===== config.mk =====
export PLATFORM = ihp-sg13g2
export DESIGN_NAME = product_accumulator_flat
export DESIGN_NICKNAME = d
export VERILOG_FILES = /design/src/rtl/karatsuba_pkg.sv /design/src/rtl/product_accumulator_if.sv /design/src/rtl/product_accumulator.sv /design/src/flat_wrapper.sv
export SDC_FILE = /design/constraint.sdc
export NUM_CORES = 1
export LEC_CHECK = 0
export BUFFER_PORTS_ARGS = -buffer_cell sg13g2_buf_2
export CAP_MARGIN = 10
export CORE_MARGIN = 25
export CORE_UTILIZATION = 60
export DETAILED_ROUTE_END_ITERATION = 10
export PLACE_DENSITY = 0.82
export SLEW_MARGIN = 20
export SYNTH_ARGS = -nofsm -noshare
export SYNTH_HDL_FRONTEND = slang
export SYNTH_SLANG_ARGS = --single-unit

===== constraint.sdc =====
create_clock -name clk -period 8.3 [get_ports clk]
set_input_delay 0 -clock clk [delete_from_list [all_inputs] [get_ports clk]]
set_output_delay 0 -clock clk [all_outputs]
set_load 0.05 [all_outputs]

===== src/rtl/karatsuba_pkg.sv =====
// Shared parameters and types for the product accumulator that sits behind the
// 64x64 Karatsuba multiplier.
package karatsuba_pkg;

  localparam int unsigned PW   = 128;
  localparam int unsigned GW   = 8;
  localparam int unsigned MAXN = 256;
  localparam int unsigned AW   = PW + GW;
  localparam int unsigned CW   = $clog2(MAXN) + 1;

  typedef enum logic {
    ACC  = 1'b0,
    HOLD = 1'b1
  } state_t;

  // Group result held while presented to the consumer
  typedef struct packed {
    logic [AW-1:0] sum;
    logic [CW-1:0] count;
    logic          forced;
  } result_t;

endpackage


===== src/rtl/product_accumulator_if.sv =====
// Product input stream and group-result output stream of the accumulator.
interface product_accumulator_if;
  import karatsuba_pkg::*;

  logic          in_valid;
  logic          in_ready;
  logic [PW-1:0] in_prod;
  logic          in_last;
  logic          out_valid;
  logic          out_ready;
  logic [AW-1:0] out_sum;
  logic [CW-1:0] out_count;
  logic          out_forced;

  modport slave (
    input  in_valid, in_prod, in_last, out_ready,
    output in_ready, out_valid, out_sum, out_count, out_forced
  );

  modport master (
    output in_valid, in_prod, in_last, out_ready,
    input  in_ready, out_valid, out_sum, out_count, out_forced
  );

endinterface


===== src/rtl/product_accumulator.sv =====
// Sums groups of up to MAXN multiplier products into a guarded accumulator and
// presents each group sum, count and forced-flush flag on a registered output.
module product_accumulator
  import karatsuba_pkg::*;
(
  input  logic                  clk,
  input  logic                  rst,
  input  logic                  clr,
  product_accumulator_if.slave  bus
);

  state_t        r_state;
  state_t        w_state_nxt;
  logic [AW-1:0] r_acc;
  logic [CW-1:0] r_cnt;
  result_t       r_res;

  logic          w_in_ready;
  logic          w_out_valid;
  logic          w_accept;
  logic          w_close;
  logic [AW-1:0] w_sum_nxt;
  logic [CW-1:0] w_cnt_nxt;

  // Guard bits must absorb MAXN full-scale products without wrapping
  if (MAXN > (2 ** GW)) begin : g_bad_maxn
    $error("MAXN exceeds guard-bit capacity");
  end

  assign w_accept  = bus.in_valid & w_in_ready;
  assign w_sum_nxt = r_acc + AW'(bus.in_prod);
  assign w_cnt_nxt = r_cnt + CW'(1);
  assign w_close   = bus.in_last | (w_cnt_nxt == CW'(MAXN));

  // State register
  always_ff @(posedge clk or posedge rst) begin
    if (rst) r_state <= ACC;
    else     r_state <= w_state_nxt;
  end

  // Next-state logic
  always_comb begin
    w_state_nxt = r_state;
    case (r_state)
      ACC:     if (w_accept && w_close) w_state_nxt = HOLD;
      HOLD:    if (bus.out_ready)       w_state_nxt = ACC;
      default: w_state_nxt = ACC;
    endcase
  end

  // Handshake outputs; in_ready deliberately ignores in_valid
  always_comb begin
    w_in_ready  = 1'b0;
    w_out_valid = 1'b0;
    case (r_state)
      ACC:     w_in_ready  = ~clr;
      HOLD:    w_out_valid = 1'b1;
      default: ;
    endcase
  end

  // Accumulator and result registers; clr is ignored in HOLD
  always_ff @(posedge clk or posedge rst) begin
    if (rst) begin
      r_acc <= '0;
      r_cnt <= '0;
      r_res <= '0;
    end else if (r_state == ACC) begin
      if (clr) begin
        r_acc <= '0;
        r_cnt <= '0;
      end else if (w_accept) begin
        if (w_close) begin
          r_res <= '{sum: w_sum_nxt, count: w_cnt_nxt, forced: ~bus.in_last};
          r_acc <= '0;
          r_cnt <= '0;
        end else begin
          r_acc <= w_sum_nxt;
          r_cnt <= w_cnt_nxt;
        end
      end
    end
  end

  assign bus.in_ready   = w_in_ready;
  assign bus.out_valid  = w_out_valid;
  assign bus.out_sum    = r_res.sum;
  assign bus.out_count  = r_res.count;
  assign bus.out_forced = r_res.forced;

endmodule


===== src/flat_wrapper.sv =====
// flat-port wrapper written by rule: the top's interface ports become plain ports
module product_accumulator_flat import karatsuba_pkg::*;
  (clk, rst, clr, bus_in_valid, bus_in_prod, bus_in_last, bus_out_ready, bus_in_ready, bus_out_valid, bus_out_sum, bus_out_count, bus_out_forced);
  product_accumulator_if bus_i ();
  input  logic clk;
  input  logic rst;
  input  logic clr;
  input wire logic [$bits(bus_i.in_valid)-1:0] bus_in_valid;
  input wire logic [$bits(bus_i.in_prod)-1:0] bus_in_prod;
  input wire logic [$bits(bus_i.in_last)-1:0] bus_in_last;
  input wire logic [$bits(bus_i.out_ready)-1:0] bus_out_ready;
  output wire logic [$bits(bus_i.in_ready)-1:0] bus_in_ready;
  output wire logic [$bits(bus_i.out_valid)-1:0] bus_out_valid;
  output wire logic [$bits(bus_i.out_sum)-1:0] bus_out_sum;
  output wire logic [$bits(bus_i.out_count)-1:0] bus_out_count;
  output wire logic [$bits(bus_i.out_forced)-1:0] bus_out_forced;
  assign bus_i.in_valid = bus_in_valid;
  assign bus_i.in_prod = bus_in_prod;
  assign bus_i.in_last = bus_in_last;
  assign bus_i.out_ready = bus_out_ready;
  assign bus_in_ready = bus_i.in_ready;
  assign bus_out_valid = bus_i.out_valid;
  assign bus_out_sum = bus_i.out_sum;
  assign bus_out_count = bus_i.out_count;
  assign bus_out_forced = bus_i.out_forced;
  product_accumulator u_core (.clk(clk), .rst(rst), .clr(clr), .bus(bus_i));
endmodule

Yosys cells after proc, flatten, opt, wreduce, memory -nomap -nowiden --
Cells that the tools add are included. Widths: inputs -> output; s select.
Word-level totals: word-level logic and storage cells 29, bits in registers 292, input bits 134, output and inout bits 148
Operators by class: reductions and logical operators 4, bitwise gates (word level) 5, muxes and demuxes 11, eq/ne operators 1, add/sub/neg operators 2
Operators with widths (number):
- $mux 136 | 3
- $add 136x128->136 | 1
- $mux 9 | 3
- $add 9x1->9 const B | 1
- $eq 9x9->1 const B | 1
- $mux 1 | 4
- $reduce_and 4->1 | 1
- $not 1->1 | 3
- $pmux 1 s2 | 1
- $reduce_and 2->1 | 1
- $reduce_bool 2->1 | 1
- $and 1x1->1 | 1
- $logic_and 1x1->1 | 1
- $or 1x1->1 | 1

Longest topological paths before layout --
Gate-level depths: netlist of the first run.
depth after elaboration 6, depth in mapped cells 21

Worst setup path after synthesis of the first run --
Ideal clock, no wire load.
kind reg-to-reg, start point register u_core.r_acc[3], end point register u_core.r_acc[111], stages on the path, launching flop included 21, arrival 2.557 ns, slack 5.626 ns, clock period less this slack 2.674 ns, required time 8.183 ns, buffers on the path 5, path through dfrbpq_1 -> buf_8 -> or2_1 -> a221oi_1 -> nand3_1 -> a221oi_1 -> a221oi_1 -> a221oi_1 -> buf_8 -> nor2_2 -> a221oi_1 -> buf_4 -> o21ai_1 -> buf_4 -> a21o_1 -> buf_4 -> a21o_1 -> a21o_2 -> xnor2_1 -> o21ai_1 -> a21o_1
Between the ends: cells in the longest elaborated chain, start to end 4
Ends and longest elaborated chain:
- start, declared | RTL line product_accumulator.sv:14 | logic [AW-1:0] r_acc;
- start signal, assigned | RTL line product_accumulator.sv:78 | r_acc <= w_sum_nxt;
- $add 136x128->136 | RTL line product_accumulator.sv:31 | assign w_sum_nxt = r_acc + AW'(bus.in_prod);
- $mux 136 | RTL line product_accumulator.sv:73 | if (w_close) begin
- $mux 136 | RTL line product_accumulator.sv:72 | end else if (w_accept) begin
- $mux 136 | RTL line product_accumulator.sv:69 | if (clr) begin
Every way passes these cells. The select of a mux whose other input is x is not followed. A chain may end at the register's enable or synchronous reset.

Worst setup path in the final report of the first run --
start point register u_core.r_acc[0], end point register u_core.r_acc[111]
The elaborated chain is that of the path after synthesis.

==> results of run 1 <==
[layout by cell type, fill, tap and decap left out, types with 57 or more instances in the layout]
| cell | count |
|---|---|
| o21ai_1 | 496 |
| nor2_1 | 251 |
| xnor2_1 | 205 |
| and2_1 | 78 |
| a21oi_1 | 141 |
| or2_1 | 57 |
| inv_1 | 135 |
| dfrbpq_1 | 292 |
| a21o_1 | 93 |
| nand2_1 | 424 |
| nor3_1 | 89 |
| buf_2 | 281 |
| xor2_1 | 143 |
| a22oi_1 | 90 |
| buf_1 | 164 |
[per-stage QoR]
| step | hold WS [ps] | power (uW) | cells | setup slack (ps) | util, % |
|---|---|---|---|---|---|
| floorplan | 73.8 | 3130 | 3159 | 3170 | - |
| global placement | 133 | 3370 | 3210 | 4360 | 62.2 |
| detailed placement | 140 | 3400 | 3210 | 4250 | 62.2 |
| CTS | 0.752 | 4630 | 3303 | 4240 | 66.3 |
| global route | 13.9 | 4790 | 3303 | 3890 | 66.3 |
| finish | 37.3 | 4630 | 3303 | 4100 | 66.3 |
[state kept, by name, indices dropped and copies added (netlist names)]
name                   count
u_core.r_cnt               9
u_core.bus.out_forced      1
u_core.bus.out_sum       136
u_core.r_state             1
u_core.r_acc             136
u_core.bus.out_count       9
[routing by layer]
metal | part of all wire (%) | vias to the layer above | wire, um | track usage [%]
Metal2 | 51 | 10300 | 47800 | 30.8
Metal4 | 6.7 | 6 | 6300 | 0.852
Metal3 | 42 | 961 | 40000 | 18.7
Metal5 | 0.082 | - | 77 | 0
Metal1 | - | 11000 | - | -
[worst register-to-register path, stage delays in order, from the launching register on]
cell and delay, ps:
dfrbpq_1 230, a22oi_1 170, or4_1 170, nand3_1 170
a221oi_1 300, a221oi_1 200, a221oi_1 630, nor2_2 190
a221oi_1 560, o21ai_1 550, a21o_1 290, a21o_1 130
a21o_2 150, xnor2_1 120, o21ai_1 110, a21o_1 120
[cell usage after synthesis, types with 2 or more instances]
master    count  area, sq um
and3_1       14          178
nor4_1       21          229
a21oi_2       8          116
or3_1         8          102
xnor2_1     205         2980
nor2_2        3         32.7
a21o_1       93         1180
dfrbpq_1    292        14300
a21oi_1     141         1280
nand3_1      49          445
buf_1       311         2260
nand2_1     424         3080
inv_1       135          735
or4_1         9          131
buf_4        15          218
buf_8         2         47.2
a22oi_1      90          976
nand4_1      27          294
a221oi_1     46          668
o21ai_1     496         4500
nand3b_1     13          165
nor2_1      251         1820
and4_1        3         43.5
nor4_2        3         65.3
and2_1       78          708
nor3_1       89          807
or2_1        57          517
buf_2        66          599
nand2b_1     30          272
xor2_1      143         2080
nor2b_1      27          245
mux2_1        6          109
[worst max-delay path by stage]
stage	from	endpoint	slack (ps)
finish	u_core.r_acc[0]	u_core.r_acc[111]	4100
global placement	u_core.r_acc[3]	u_core.r_acc[111]	4360
detailed placement	u_core.r_acc[3]	u_core.r_acc[111]	4250
CTS	u_core.r_acc[3]	u_core.r_acc[111]	4240
global route	u_core.r_acc[3]	u_core.r_acc[111]	3890
floorplan	rst	u_core.bus.out_count[0]	3170
[cell type report]
class	instances	area, sq um
Timing Repair Buffer	488	4440
Sequential cell	292	14300
Inverter	135	735
Clock inverter	1	10.9
Multi-Input combinational cell	2338	23100
Fill cell	3409	22700
Clock buffer	49	2030
[power by group]
| part | switching, uW | total, uW | internal [uW] |
|---|---|---|---|
| Clock | 437 | 1220 | 778 |
| Combinational | 763 | 1110 | 347 |
| Sequential | 108 | 2300 | 2190 |
[logic make-up after synthesis]
logic type,share of synthesized area [%]
AOI/OAI and AO/OA,21.2
xor gates and xnor gates,12.3
buffers and inverters,9.35
DFF,34.7
muxes,0.264
and+or+nand+nor,22.3
[timing repair]
| item | in CTS | in global routing |
|---|---|---|
| resized for setup | 0 | 0 |
| endpoints found under the hold margin | 46 | 0 |
| hold buffers | 43 | 0 |
==> flow_summary_export.csv, run 1 <==
group,metric,value,unit
worst_setup_path,critPathKind,"reg2reg",
synthesis,synthesis.area,41200,sq um
min_path,min_path_cells,4,
synthesis,synth_top_flop_cell,"dfrbpq_1",
flow_run,maxCapViolCount,0,
drt,vias,22300,
worst_setup_path,path_max_fanout,7,
sta,hold_violations,0,
sta,rsz0062_at_grt,"false",
sta,period_needed,4200,ps
placement,portBuffers,281,
synthesis,ys_seq_elements,292,
worst_setup_path,cp.buffers_inverters,0,
floorplan,taps,0,
cts,cts-root-buf,"buf_8",
worst_setup_path,rr_endpoint,"u_core.r_acc[111]",
floorplan,dieArea,97400,sq um
floorplan,core_area,67200,sq um
floorplan,ios,282,
synthesis,netlist_instances,3159,
worst_setup_path,slowest_stage,"a221oi_1",
worst_setup_path,path_depth,15,
placement,placed_area,41900,sq um
grt,overflow,0,
floorplan,die_w,312,um
placement,place.gp.congestion,0.548,
worst_setup_path,ff2ff_path_depth,15,
sta,fmax,238,MHz
drt,wl,94200,um
cts,clkLatencyLatePin,330,ps
synthesis,synth_area_per_cell,13.1,sq um
drt,drtIter0Drc,1889,
worst_setup_path,r2r_start,"u_core.r_acc[0]",
power_and_ir_drop,peakVddDrop,2390,uV
cts,clk_path_buf_depth,3,
finish,area_delta_synth_final,8.15,%
finish,drive_above_1_share,10.6,%
worst_setup_path,crit_top_cell,"a221oi_1",
grt,grt_antenna_before_repair,0,
worst_setup_path,cp.arrival,4410,ps
synthesis,synth-seq-area-share,34.7,%
worst_setup_path,r2r_slack,4100,ps
cts,clock-sinks,292,
floorplan,die_y,312,um
finish,fin_nets,3435,
worst_setup_path,critical-path-top-delay-family,"compound AO/OA/AOI/OAI gates",
worst_setup_path,cp.required,8510,ps
sta,fin_skew,14.4,ps
worst_setup_path,worstPathCellList,"a22oi_1, or4_1, nand3_1, a221oi_1, a221oi_1, a221oi_1, nor2_2, a221oi_1, o21ai_1, a21o_1, a21o_1, a21o_2, xnor2_1, o21ai_1, a21o_1",
drt,drtPass1Iterations,5,
worst_setup_path,setup.worst_path.end_class,"register",
grt,grt_pass1_wl,144000,um
sta,post-route-period-util,50.6,%
sta,drv_fanout,0,
sta,slew_violations,0,
cts,clk_pin_slew,30,ps
run_status,status,"finished, final reports clean",
sta,worst_pin_slew,715,ps
min_path,min_from,"bus_in_prod[33]",
min_path,hp-class,"in2reg",
floorplan,row_count,68,
drt,ant_nets,0,
worst_setup_path,cp_slowest_stage_delay,630,ps
finish,final_cell_area,44600,sq um
cts,cts_tree,"done",
grt,grt_pass1_vias,21400,
power_and_ir_drop,power_density,104,nW/um^2
synthesis,synth.distinct_cells,36,
sta,max-slew-margin-rel,71.5,%
worst_setup_path,start_kind,"register",
placement,dp_hpwl,75200,um
grt,track_usage,12.2,%
power_and_ir_drop,p_leak,1.68,uW
cts,cts_buffers,46,
synthesis,yosysWarnings,1,
floorplan,start_util,61.3,%
cts,htree_levels,3,
finish,diodes,0,
sta,tns,0,ps
drt,via_per_inst,6.74,
min_path,hold_end,"u_core.r_acc[33]",
grt,grt_max_degree,9,
cts,post_cts.repair.setup_buffers,0,
drt,drc,0,
synthesis,synth_nets,3293,
drt,routedWlPerCell,28.5,um
sta,setup-violations-final,0,
Power figures use the tool's default switching activity.
==> inputs of run 2 (changes only) <==
ABC_AREA = 1   (was default)
PLACE_DENSITY = 0.83   (was 0.82)
clock period = 4.2 ns   (was 8.3 ns; I/O delays follow)
==> run 2 against run 1 <==
Net effect:
- design area decreased by 7.4%
- synthesized cell count decreased by 9.7%
- power increased by 93%
- register-to-register slack got worse by 3200 ps
- fmax increased by 28%
- core utilization increased by 3.3 points
- first-iteration DRC count decreased by 33%
- clock skew increased by 4.8 ps
- die area decreased by 10%
- combinational power increased by 84%
==> flow_summary_export.csv, run 2 <==
group,metric,value,unit
finish,drive_above_1_share,15.5,%
floorplan,start_util,61.2,%
sta,setup-violations-final,0,
finish,fin_nets,3387,
synthesis,synth_top_flop_cell,"dfrbpq_1",
sta,whs,59.5,ps
drt,vias,19600,
grt,track_usage,12.2,%
finish,area_delta_synth_final,13.8,%
sta,tns,0,ps
floorplan,ios,282,
cts,clk_path_buf_depth,3,
sta,period_needed,3280,ps
sta,rsz0062_at_grt,"false",
placement,dp_hpwl,70300,um
synthesis,synth.most_common_cell,"nor2_1",
drt,dr_wl_metal3,35400,um
drt,drtPass1Iterations,5,
power_and_ir_drop,p_sw_share,27.2,%
floorplan,dieArea,87600,sq um
grt,grt_use_metal3,18.6,%
drt,routedWlPerCell,25.7,um
placement,portBuffers,281,
power_and_ir_drop,combinationalPowerShare,22.9,%
worst_setup_path,critPathKind,"reg2reg",
worst_setup_path,cp.arrival,3480,ps
cts,cts_tree,"done",
flow_run,maxCapViolCount,0,
placement,place.gp.congestion,0.559,
sta,fmax,305,MHz
drt,ant_nets,0,
synthesis,synth_top_area_share,39.4,%
grt,grt_antenna_before_repair,0,
synthesis,synthTopCellsByCount,"nor2_1, inv_1, nand2_1",
grt,grt_pass1_wl,130000,um
run_status,status,"finished, final reports clean",
synthesis,synthesis.area,36300,sq um
floorplan,taps,0,
finish,fillers,2972,
drt,drtIter0Drc,1269,
synthesis,synth-seq-area-share,39.4,%
worst_setup_path,setup.worst_path.end_class,"register",
sta,max-slew-margin-rel,80.7,%
finish,mostFrequentLayoutCell,"nor2_1",
synthesis,netlist_instances,2853,
worst_setup_path,crit_top_cell,"nand2_2",
floorplan,core_area,59300,sq um
sta,drv_fanout,0,
worst_setup_path,path_max_fanout,3,
power_and_ir_drop,power.internal,6490,uW
cts,clkLatencyLatePin,320,ps
grt,grt_pass1_vias,19500,
cts,cts_buffers,46,
power_and_ir_drop,p_leak,1.36,uW
floorplan,die_w,296,um
grt,grt_max_degree,9,
drt,wl,83700,um
synthesis,yosys.area.top_type,"dfrbpq_1",
grt,grt_util_metal2,30.7,%
worst_setup_path,cp.required,4400,ps
finish,most-common-layout-cells,"nor2_1, inv_1, nand2_1",
placement,dp_cells,3201,
sta,fin_skew,19.2,ps
floorplan,row_count,64,
finish,diodes,0,
grt,overflow,0,
sta,slew_violations,0,
synthesis,yosysWarnings,1,
power_and_ir_drop,p_seq_share,50.6,%
synthesis,synth_nets,2987,
cts,clk_pin_slew,30,ps
synthesis,synthTopCellsByArea,"dfrbpq_1, nor2_1, a21oi_1",
cts,cts-root-buf,"buf_8",
power_and_ir_drop,peakVddDrop,8140,uV
synthesis,synth.distinct_cells,30,
sta,post-route-period-util,78.1,%
finish,layoutNonFillerInstCount,3255,
drt,wl_metal2,42800,um
drt,drc,0,
power_and_ir_drop,power_density,216,nW/um^2
drt,via_per_inst,6.01,
worst_setup_path,cp_slowest_stage_delay,200,ps
floorplan,die_y,296,um
cts,htree_levels,3,
power_and_ir_drop,pwr-share-clk,26.6,%
worst_setup_path,start_kind,"register",
power_and_ir_drop,finalPower,8920,uW
synthesis,ys_seq_elements,292,
grt,metal4_usage,0.873,%
synthesis,synth_area_per_cell,12.7,sq um
sta,hold_violations,0,
worst_setup_path,slowest_stage,"dfrbpq_1",
power_and_ir_drop,power_switching,2430,uW
min_path,hp-class,"in2reg",
cts,clock-sinks,292,
grt,grt.busiest_layer,"Metal2",
drt,dr_wl_metal4,5380,um
sta,worst_pin_slew,483,ps
## run 2: cell types whose count changed in the layout (fill, tap and decap cells not counted), moves of 87 or more
cell,before,now
xnor2_1,205,118
xor2_1,143,10
a21oi_1,141,313
nand2_2,0,154
nor2b_1,27,133
o21ai_1,496,133
a22oi_1,90,0
inv_1,135,434
nor2_1,251,487
## run 2: cells by family after synthesis
| kind of cell | after synthesis | share of synthesized area, % |
|---|---|---|
| and+or+nand+nor | 1331 | 29.9 |
| AOI/OAI and AO/OA | 552 | 14.9 |
| buffers and inverters | 502 | 8.29 |
| DFF | 292 | 39.4 |
| xor gates and xnor gates | 128 | 5.12 |
| muxes | 48 | 2.40 |
## run 2: layout make-up
| class | instances | area, sq um | area share [%] |
|---|---|---|---|
| multi-input combinational | 2059 | 19000 | 46.0 |
| clock buffer | 49 | 2030 | 4.91 |
| sequential | 292 | 14300 | 34.6 |
| clock inverter | 1 | 10.9 | 0.0264 |
| inverter | 440 | 2410 | 5.83 |
| timing repair buffer | 414 | 3550 | 8.61 |
## run 2: per-layer routing
| layer | share of wire (%) | vias up |
|---|---|---|
| Metal5 | 0.043 | - |
| Metal4 | 6.4 | 4 |
| Metal3 | 42 | 694 |
| Metal2 | 51 | 8892 |
| Metal1 | - | 9960 |
## run 2: path summary, 6_finish.rpt
kind	slack, ps	cells past startpoint	to	from
min	60	5	u_core.r_acc[7]	bus_in_prod[6]
min reg2reg	300	2	u_core.bus.out_sum[132]	u_core.bus.out_sum[132]
max reg2reg	920	45	u_core.r_acc[113]	u_core.r_acc[3]
min in group asynchronous	390	3	u_core.bus.out_sum[84]	rst
max	920	45	u_core.r_acc[113]	u_core.r_acc[3]
max in group asynchronous	2490	8	u_core.r_acc[41]	rst
## run 2: metrics by stage
| step | setup WS (ps) | utilization (%) | cell area [sq um] |
|---|---|---|---|
| after detailed placement | 957 | 66.1 | 39200 |
| after CTS | 939 | 69.6 | 41300 |
| after floorplan | 1500 | - | 36300 |
| after global routing | 656 | 69.6 | 41300 |
| final | 920 | 69.6 | 41300 |
| after global placement | 1120 | 66.1 | 39200 |
## run 2: power groups by stage
stage | Sequential, uW | Clock (uW) | Combinational, uW
after floorplan | 5100 | 0 | 820
after global placement | 4520 | 0 | 2000
after detailed placement | 4540 | 0 | 2040
after CTS | 4510 | 2380 | 2050
after global routing | 4550 | 2490 | 2200
final | 4510 | 2370 | 2040
## run 2: what timing repair did
item,CTS,global route
setup buffers,0,0
resized for setup,0,0
endpoints found under the hold margin,7,0
hold buffers,4,0
## run 2: worst max-delay path, delay by kind of cell, from the launching register on
kind	cells	cell delay, ps
XOR/XNOR	1	180
AND/OR/NAND/NOR	44	2800
flip-flops	1	200
==> inputs of run 3 (changes only) <==
clock period = 3.4 ns   (was 4.2 ns; I/O delays follow)
==> run 3 against run 2 <==
Net effect:
- global-route usage decreased by 0.21 points
- worst hold slack worse by 12 ps
- final cell count grew 0.92%
- power up 24%
- count of clock-buffer cells in the layout is the same
- first-iteration DRC count grew 1.3%
- clock skew decreased by 7.6 ps
- design area is 0.64% higher
- critical endpoint is now u_core.r_acc[116]
- largest cell class unchanged
- highest routed layer unchanged
==> flow_summary_export.csv, run 3 (same netlist as run 2, synthesis figures left out) <==
group,metric,value,unit
power_and_ir_drop,p_leak,1.36,uW
placement,portBuffers,281,
finish,fin_nets,3417,
worst_setup_path,cp_slowest_stage_delay,190,ps
drt,drtIter0Drc,1285,
drt,drtPass1Iterations,4,
placement,dp_hpwl,69600,um
floorplan,die_w,296,um
drt,vias,19700,
worst_setup_path,path_depth,48,
drt,wl,83400,um
drt,dr_wl_metal3,36100,um
floorplan,dieArea,87600,sq um
cts,htree_levels,3,
min_path,hp-class,"in2reg",
worst_setup_path,rr_endpoint,"u_core.r_acc[116]",
cts,clk_pin_slew,30,ps
sta,post-route-period-util,93.8,%
sta,drv_fanout,0,
drt,top_layer,"Metal5",
cts,cts_tree,"done",
sta,fmax,313,MHz
worst_setup_path,r2r_start,"u_core.r_acc[1]",
finish,most-common-layout-cells,"nor2_1, inv_1, nand2_1",
floorplan,core_area,59300,sq um
power_and_ir_drop,power_density,265,nW/um^2
grt,grt_antenna_before_repair,0,
grt,grt_max_degree,9,
cts,clock-sinks,292,
grt,grt_pass1_wl,128000,um
sta,period_needed,3190,ps
worst_setup_path,cp.required,3590,ps
run_status,status,"finished, final reports clean",
drt,dr_wl_metal4,4830,um
worst_setup_path,ff2ff_path_depth,48,
grt,overflow,0,
grt,track_usage,12.0,%
sta,max-slew-margin-rel,82.1,%
flow_run,maxCapViolCount,0,
worst_setup_path,cp.buffers_inverters,1,
sta,whs,47.9,ps
cts,cts_buffers,46,
worst_setup_path,slowest_stage,"dfrbpq_1",
sta,worst_pin_slew,448,ps
floorplan,ios,282,
drt,ant_nets,0,
finish,area_delta_synth_final,14.5,%
sta,fin_skew,11.6,ps
placement,place.gp.congestion,0.562,
worst_setup_path,r2r_slack,210,ps
floorplan,die_y,296,um
worst_setup_path,crit_top_cell,"nand2_2",
worst_setup_path,startpoint,"u_core.r_acc[1]",
drt,routedWlPerCell,25.4,um
drt,wl_metal2,42400,um
finish,drive_above_1_share,15.6,%
grt,grt_pass1_vias,19300,
power_and_ir_drop,peakVddDrop,12500,uV
sta,slew_violations,0,
worst_setup_path,critical-path-top-delay-family,"simple AND/OR/NAND/NOR gates",
worst_setup_path,cp.arrival,3380,ps
worst_setup_path,critPathKind,"reg2reg",
cts,clk_path_buf_depth,3,
cts,clkLatencyLatePin,310,ps
worst_setup_path,start_kind,"register",
drt,drc,0,
cts,cts-root-buf,"buf_8",
floorplan,start_util,61.2,%
worst_setup_path,crit_path_end,"u_core.r_acc[116]",
finish,mostFrequentLayoutCell,"nor2_1",
worst_setup_path,path_max_fanout,3,
power_and_ir_drop,finalPower,11000,uW
sta,hold_violations,0,
finish,diodes,0,
worst_setup_path,setup.worst_path.end_class,"register",
sta,setup-violations-final,0,
drt,via_per_inst,5.99,
floorplan,taps,0,
floorplan,row_count,64,
min_path,min_path_cells,5,
[run 3: cell types whose count changed in the layout (fill, tap and decap cells not counted), sizes merged]
| cell | change |
|---|---|
| buf | +30 |
[run 3: layer usage]
layer,global-route usage (%),vias up
Metal2,29.6,8965
Metal4,0.690,2
Metal3,18.9,675
Metal1,-,10000
Metal5,0,-
[run 3: worst min-delay path by stage]
stage	from	end
after floorplan	bus_out_ready	u_core.r_state
after global placement	bus_out_ready	u_core.r_state
after detailed placement	bus_out_ready	u_core.r_state
after CTS	bus_in_prod[6]	u_core.r_acc[7]
after global routing	bus_in_prod[6]	u_core.r_acc[7]
final	bus_in_prod[6]	u_core.r_acc[7]
[run 3: area by class of cell]
type                       count  area [sq um]
inverter                     440          2410
sequential                   292         14300
timing repair buffer         444          3790
clock buffer                  49          2030
multi-input combinational   2059         19000
fill                        2919         17800
clock inverter                 1          10.9
[run 3: worst register-to-register path, delay by kind of cell, from the launching register on]
| family | cells | stage delay [ps] |
|---|---|---|
| AO/OA/AOI/OAI | 1 | 120 |
| buffers and inverters | 1 | 100 |
| flip-flops | 1 | 190 |
| AND/OR/NAND/NOR | 46 | 2680 |
[run 3: power by group]
part / total, uW / internal [uW] / switching [uW]
Combinational: 2530 / 777 / 1750
Sequential: 5570 / 5350 / 225
Clock: 2930 / 1900 / 1020
Total: 11000 / 8030 / 3000
[run 3: timing repair]
item | CTS | global route
hold buffers | 4 | 0
resized for setup | 0 | 9
setup buffers | 0 | 25
endpoints found under the setup margin | 0 | 55
endpoints found under the hold margin | 6 | 0
[run 3: through the flow]
stage	utilization [%]	cell area (sq um)	TNS (ps)	instances	setup WS, ps
after global routing	70.0	41600	-243	3285	-40.0
final	70.0	41600	0	3285	210
after detailed placement	66.1	39200	0	3206	185
after global placement	66.1	39200	0	3206	312
after CTS	69.7	41300	0	3260	171
after floorplan	-	36300	0	2853	703
